===== src/rtl/instr_fetch_if.sv =====
// ============================================================================
// instr_fetch_if : ROM, decode-handshake, redirect and halt signals of fetch
// Revision 1.0
// ============================================================================
`default_nettype none

interface instr_fetch_if;
  logic [7:0]  rom_addr;
  logic [15:0] rom_data;
  logic [15:0] instr;
  logic [7:0]  instr_pc;
  logic        instr_valid;
  logic        instr_ready;
  logic        redir_valid;
  logic [7:0]  redir_addr;
  logic        resume;
  logic        halted;

  modport master (
    output rom_addr, instr, instr_pc, instr_valid, halted,
    input  rom_data, instr_ready, redir_valid, redir_addr, resume
  );

  modport slave (
    input  rom_addr, instr, instr_pc, instr_valid, halted,
    output rom_data, instr_ready, redir_valid, redir_addr, resume
  );
endinterface

`default_nettype wire


===== src/rtl/instr_fetch.sv =====
// ============================================================================
// instr_fetch : PC, ROM addressing, instruction register with valid/ready,
//               local JMP folding, STOP/HALT and execute redirects
// Revision 1.0
// ============================================================================
`default_nettype none

module instr_fetch #(
  parameter logic [7:0] RESET_PC = 8'h00,
  parameter bit         FOLD_JMP = 1'b1
) (
  input  wire logic     clk,
  input  wire logic     rst,
  instr_fetch_if.master bus
);

  localparam logic [4:0] c_OPC_JMP  = 5'h0C;
  localparam logic [4:0] c_OPC_STOP = 5'h1F;

  localparam logic [0:0] c_S_FETCH = 1'b0;
  localparam logic [0:0] c_S_HALT  = 1'b1;

  logic [7:0]  pc_q,       pc_d;
  logic [15:0] instr_q,    instr_d;
  logic [7:0]  instr_pc_q, instr_pc_d;
  logic        valid_q,    valid_d;
  logic [0:0]  state_q,    state_d;
  logic        halted_q,   halted_d;

  logic        w_load;
  logic        w_redirect;
  logic [4:0]  w_opcode;

  assign w_opcode   = bus.rom_data[15:11];
  assign w_redirect = (state_q == c_S_FETCH) && bus.redir_valid;
  assign w_load     = (state_q == c_S_FETCH) && (!valid_q || bus.instr_ready)
                      && !bus.redir_valid;

  always_comb begin
    pc_d       = pc_q;
    instr_d    = instr_q;
    instr_pc_d = instr_pc_q;
    valid_d    = valid_q;
    state_d    = state_q;

    if (w_redirect) begin
      // The held word is discarded even if decode takes it this cycle.
      pc_d    = bus.redir_addr;
      valid_d = 1'b0;
    end else if (w_load) begin
      instr_d    = bus.rom_data;
      instr_pc_d = pc_q;
      valid_d    = 1'b1;
      if (FOLD_JMP && (w_opcode == c_OPC_JMP)) begin
        pc_d = bus.rom_data[7:0];
      end else begin
        pc_d = pc_q + 8'd1;
      end
      if (w_opcode == c_OPC_STOP) begin
        state_d = c_S_HALT;
      end
    end else if (valid_q && bus.instr_ready) begin
      valid_d = 1'b0;
    end

    if (halted_q && bus.resume) begin
      state_d = c_S_FETCH;
    end

    // Computed from next-state values so halted always tracks HALT && empty.
    halted_d = (state_d == c_S_HALT) && !valid_d;
  end

  always_ff @(posedge clk) begin
    if (rst) begin
      pc_q       <= RESET_PC;
      instr_q    <= 16'h0000;
      instr_pc_q <= 8'h00;
      valid_q    <= 1'b0;
      state_q    <= c_S_FETCH;
      halted_q   <= 1'b0;
    end else begin
      pc_q       <= pc_d;
      instr_q    <= instr_d;
      instr_pc_q <= instr_pc_d;
      valid_q    <= valid_d;
      state_q    <= state_d;
      halted_q   <= halted_d;
    end
  end

  assign bus.rom_addr    = pc_q;
  assign bus.instr       = instr_q;
  assign bus.instr_pc    = instr_pc_q;
  assign bus.instr_valid = valid_q;
  assign bus.halted      = halted_q;

endmodule

`default_nettype wire


===== src/flat_wrapper.sv =====
// flat-port wrapper written by rule: the top's interface ports become plain ports
module instr_fetch_flat 
#(
  parameter logic [7:0] RESET_PC = 8'h00,
  parameter bit         FOLD_JMP = 1'b1
)
  (clk, rst, bus_rom_addr, bus_instr, bus_instr_pc, bus_instr_valid, bus_halted, bus_rom_data, bus_instr_ready, bus_redir_valid, bus_redir_addr, bus_resume);
  instr_fetch_if bus_i ();
  input  wire logic clk;
  input  wire logic rst;
  output wire logic [$bits(bus_i.rom_addr)-1:0] bus_rom_addr;
  output wire logic [$bits(bus_i.instr)-1:0] bus_instr;
  output wire logic [$bits(bus_i.instr_pc)-1:0] bus_instr_pc;
  output wire logic [$bits(bus_i.instr_valid)-1:0] bus_instr_valid;
  output wire logic [$bits(bus_i.halted)-1:0] bus_halted;
  input wire logic [$bits(bus_i.rom_data)-1:0] bus_rom_data;
  input wire logic [$bits(bus_i.instr_ready)-1:0] bus_instr_ready;
  input wire logic [$bits(bus_i.redir_valid)-1:0] bus_redir_valid;
  input wire logic [$bits(bus_i.redir_addr)-1:0] bus_redir_addr;
  input wire logic [$bits(bus_i.resume)-1:0] bus_resume;
  assign bus_rom_addr = bus_i.rom_addr;
  assign bus_instr = bus_i.instr;
  assign bus_instr_pc = bus_i.instr_pc;
  assign bus_instr_valid = bus_i.instr_valid;
  assign bus_halted = bus_i.halted;
  assign bus_i.rom_data = bus_rom_data;
  assign bus_i.instr_ready = bus_instr_ready;
  assign bus_i.redir_valid = bus_redir_valid;
  assign bus_i.redir_addr = bus_redir_addr;
  assign bus_i.resume = bus_resume;
  instr_fetch #(.RESET_PC(RESET_PC), .FOLD_JMP(FOLD_JMP)) u_core (.clk(clk), .rst(rst), .bus(bus_i));
endmodule

===== config.mk =====
export PLATFORM = asap7
export DESIGN_NAME = instr_fetch_flat
export DESIGN_NICKNAME = d
export VERILOG_FILES = /design/src/rtl/instr_fetch_if.sv /design/src/rtl/instr_fetch.sv /design/src/flat_wrapper.sv
export SDC_FILE = /design/constraint.sdc
export NUM_CORES = 1
export LEC_CHECK = 0
export ABC_AREA = 1
export BUFFER_PORTS_ARGS = -buffer_cell BUFx4_ASAP7_75t_R
export CORE_MARGIN = 1
export CORE_UTILIZATION = 40
export CORNER = BC
export CTS_BUF_LIST = BUFx16f_ASAP7_75t_R
export CTS_CLUSTER_SIZE = 30
export DETAILED_ROUTE_END_ITERATION = 12
export GPL_TIMING_DRIVEN = 0
export PLACE_DENSITY = 0.68
export REMOVE_ABC_BUFFERS = 1
export SYNTH_ARGS = -nofsm -noshare
export SYNTH_HDL_FRONTEND = slang
export SYNTH_SLANG_ARGS = --single-unit

===== constraint.sdc =====
# times in ps, capacitances in fF
create_clock -name clk -period 150 [get_ports clk]
set_clock_uncertainty 10 [all_clocks]
set_input_delay 7.5 -clock clk [delete_from_list [all_inputs] [get_ports clk]]
set_output_delay 7.5 -clock clk [all_outputs]
set_load 1 [all_outputs]

==> results.ini <==
[run_status]
status=complete, but fails checks
violations=hold timing, setup timing

[clock_network]
cts_tree=done
cts_root_buf=BUFx16f
insertion_delay_ps=32
h-tree-depth=2
clock-sinks=35
cts.clk_slew.worst_paths_ps=8
cts_inserted_buffers=5
clock_path_buffers=2

[final_layout]
n_antenna_cell=0
final_util_pct=63.7
area_growth_pct=56.7
drive_gt1_share_pct=61.5
n_fill_cell=354
final_area_um2=39.3
nNetsFinal=347
fin_cells=375

[global_routing]
grt_overflow_total=0
grt_util_all_layers_pct=7.34
grt_pass1_vias=2149
grt_max_degree=26
grt_pass1_wl_um=924

[worst_setup_path]
worstSetupStartpointType=register
crit_path_max_incr_delay_ps=40
crit_type=reg2reg
reg2reg_slack_ps=-14
path_buf_inv=2
cp_cell_sequence=INVx3 -> NAND2x2 -> AND3x4 -> BUFx4f -> OA21x2 -> OAI21x1 -> AOI21x1
crit_slowest_cell=DFFHQNx1
required_ps=160
path_max_fanout=7
critPathArrivalTime_ps=174
path_delay_family=flip-flops
r2r_start=u_core.bus.instr_valid
end_kind=register
crit_path_start=u_core.bus.instr_valid
timing.rr.end=u_core.bus.rom_addr[5]
ff2ff_path_depth=7

[timing]
tightest_slew_ps=129
worst_slack_ps=-14.1
hold_viol=8
period_share_pct=109
min_period_ps=164
drv_slew=0
setup_tns_ps=-292
setup_viol=32
whs_ps=-2.83
slew_headroom_pct=59.7
clock.fmax_mhz=6090
rsz0062_at_grt=true

[place]
gp_congestion=0.490
io_buffers=62
dp_hpwl_um=363
placedCellCount=308
place_area_um2=32.1

[yosys]
yosysWarnings=1
syn_inst=199
ys_seq_area_share_pct=40.7
syn_area_per_cell_um2=0.126
mappedNetlistArea_um2=25.1
synth.area.top_cells=DFFHQNx1 41%, OA21x2 22%, INVx1 6.8%
synth_top_area_share_pct=40.7
yosys.area.top_type=DFFHQNx1
synth-seq-cells=35
synth_cell_type_count=22

[hold_path]
hold_end=u_core.bus.rom_addr[1]
min_from=rst
min_path_type=in2reg
worst_hold_path.num_cells=3

[drt]
drt-m2-wl_um=239
viasPerCell=5.81
via_count=2179
dr_wl_m4_um=47
drc_errors=0
drtAntennaViolNets=0
drtIter0Drc=21
dr.pass1.iters=3
dr_wl_m3_um=275
wirelength_um=595
wl_per_cell_um=1.59

[flow_run]
cap_violations=0

[power]
power_uw=1130
p_per_area_nw_per_um2=28700
ir_worst_vdd_mv=8.93
leakagePower_uw=0.0253

[floorplanning]
die-area_um2=98.3
die_w_um=9.92
ios=63
die_h_um=9.92
core_area_um2=61.7
num_rows=29
start_util_pct=40.6

==> flip-flops by register name (all words and copies together), names as in the netlist <==
signal                  cells
u_core.bus.halted           1
u_core.bus.instr           16
u_core.bus.instr_pc         8
u_core.bus.instr_valid      1
u_core.bus.rom_addr         8
u_core.state_q              1
==> power by group <==
group / internal [µW] / switching, µW / total [µW] / leakage, µW
clock: 304 / 143 / 447 / 0.00165
sequential: 389 / 10.8 / 399 / 0.00568
combinational: 167 / 113 / 280 / 0.0180
==> synthesized netlist by cell type <==
cell type and instances:
BUFx2 5, OAI21x1 8, AOI21x1 11, INVx1 39, XNOR2x2 1, AOI22x1 8, INVx2 1, XOR2x2 2
BUFx6f 2, NAND2x2 1, AO21x1 6, BUFx3 4, DFFHQNx1 35, AND4x1 2, NOR2x2 1, NAND2x1 6
INVx3 1, AND3x1 1, OA21x2 53, NOR2x1 7, NAND3x1 1, AND2x2 4
==> cell families after synthesis <==
group,Yosys count,share of synthesized area [%]
AOI/OAI and AO/OA,86,37.2
buffers and inverters,52,11.3
and+or+nand+nor,23,8.90
DFF,35,40.7
xor gates and xnor gates,3,1.92
==> stage by stage <==
stage                     worst slack (ps)  hold WS [ps]
after global routing                 -18.0         -2.78
after floorplan                       -112         -7.77
after global placement                -150          19.2
after CTS                            -15.5         -2.70
final                                -14.1         -2.83
after detailed placement              -151          19.2
==> how the worst max path moves through the flow <==
| stage | cells past startpoint | to |
|---|---|---|
| floorplan | 7 | u_core.bus.rom_addr[1] |
| global placement | 7 | u_core.bus.rom_addr[1] |
| detailed placement | 7 | u_core.bus.rom_addr[1] |
| CTS | 7 | u_core.bus.rom_addr[2] |
| global route | 8 | u_core.bus.rom_addr[1] |
| finish | 7 | u_core.bus.rom_addr[5] |
==> placed cells by master (no fill, tap or decap), types with 3 or more instances in the layout <==
| cell type | instances |
|---|---|
| AND2x2 | 3 |
| AO21x1 | 6 |
| AOI21x1 | 11 |
| AOI22x1 | 8 |
| BUFx16f | 5 |
| BUFx2 | 40 |
| BUFx3 | 10 |
| BUFx4 | 62 |
| BUFx6f | 5 |
| DFFHQNx1 | 34 |
| INVx1 | 40 |
| NAND2x1 | 5 |
| NOR2x1 | 7 |
| OA21x2 | 53 |
| OAI21x1 | 8 |
==> what timing repair did <==
action / CTS / global route
hold buffers: 35 / 5
setup buffers: 10 / 6
hold endpoints to repair: 25 / 12
pin swaps: 6 / 12
cloned: 3 / 2
endpoints found under the setup margin: 34 / 32
gates resized for setup: 10 / 2
==> metal layers <==
metal	vias to the layer above	track usage (%)	part of all wire (%)
M7	-	0	0
M3	105	14.2	46
M5	0	3.02	5.4
M1	886	-	-
M6	0	0	0
M4	37	3.10	7.9
M2	1151	15.7	40
==> worst min-delay path, stage by stage <==
cell	delay, ps
BUFx2	10
BUFx4	23
AOI21x1	8
==> cell type report <==
class | instances | area, µm² | area share [%]
timing repair buffer | 118 | 11.0 | 27.9
timing repair inverter | 2 | 0.175 | 0.445
clock buffer | 5 | 1.60 | 4.08
tap | 58 | 1.69 | 4.30
inverter | 41 | 1.92 | 4.90
sequential | 35 | 10.2 | 26.0
clock inverter | 1 | 0.0437 | 0.111
multi-input combinational | 115 | 12.7 | 32.2
(Power assumes the default switching activity.)
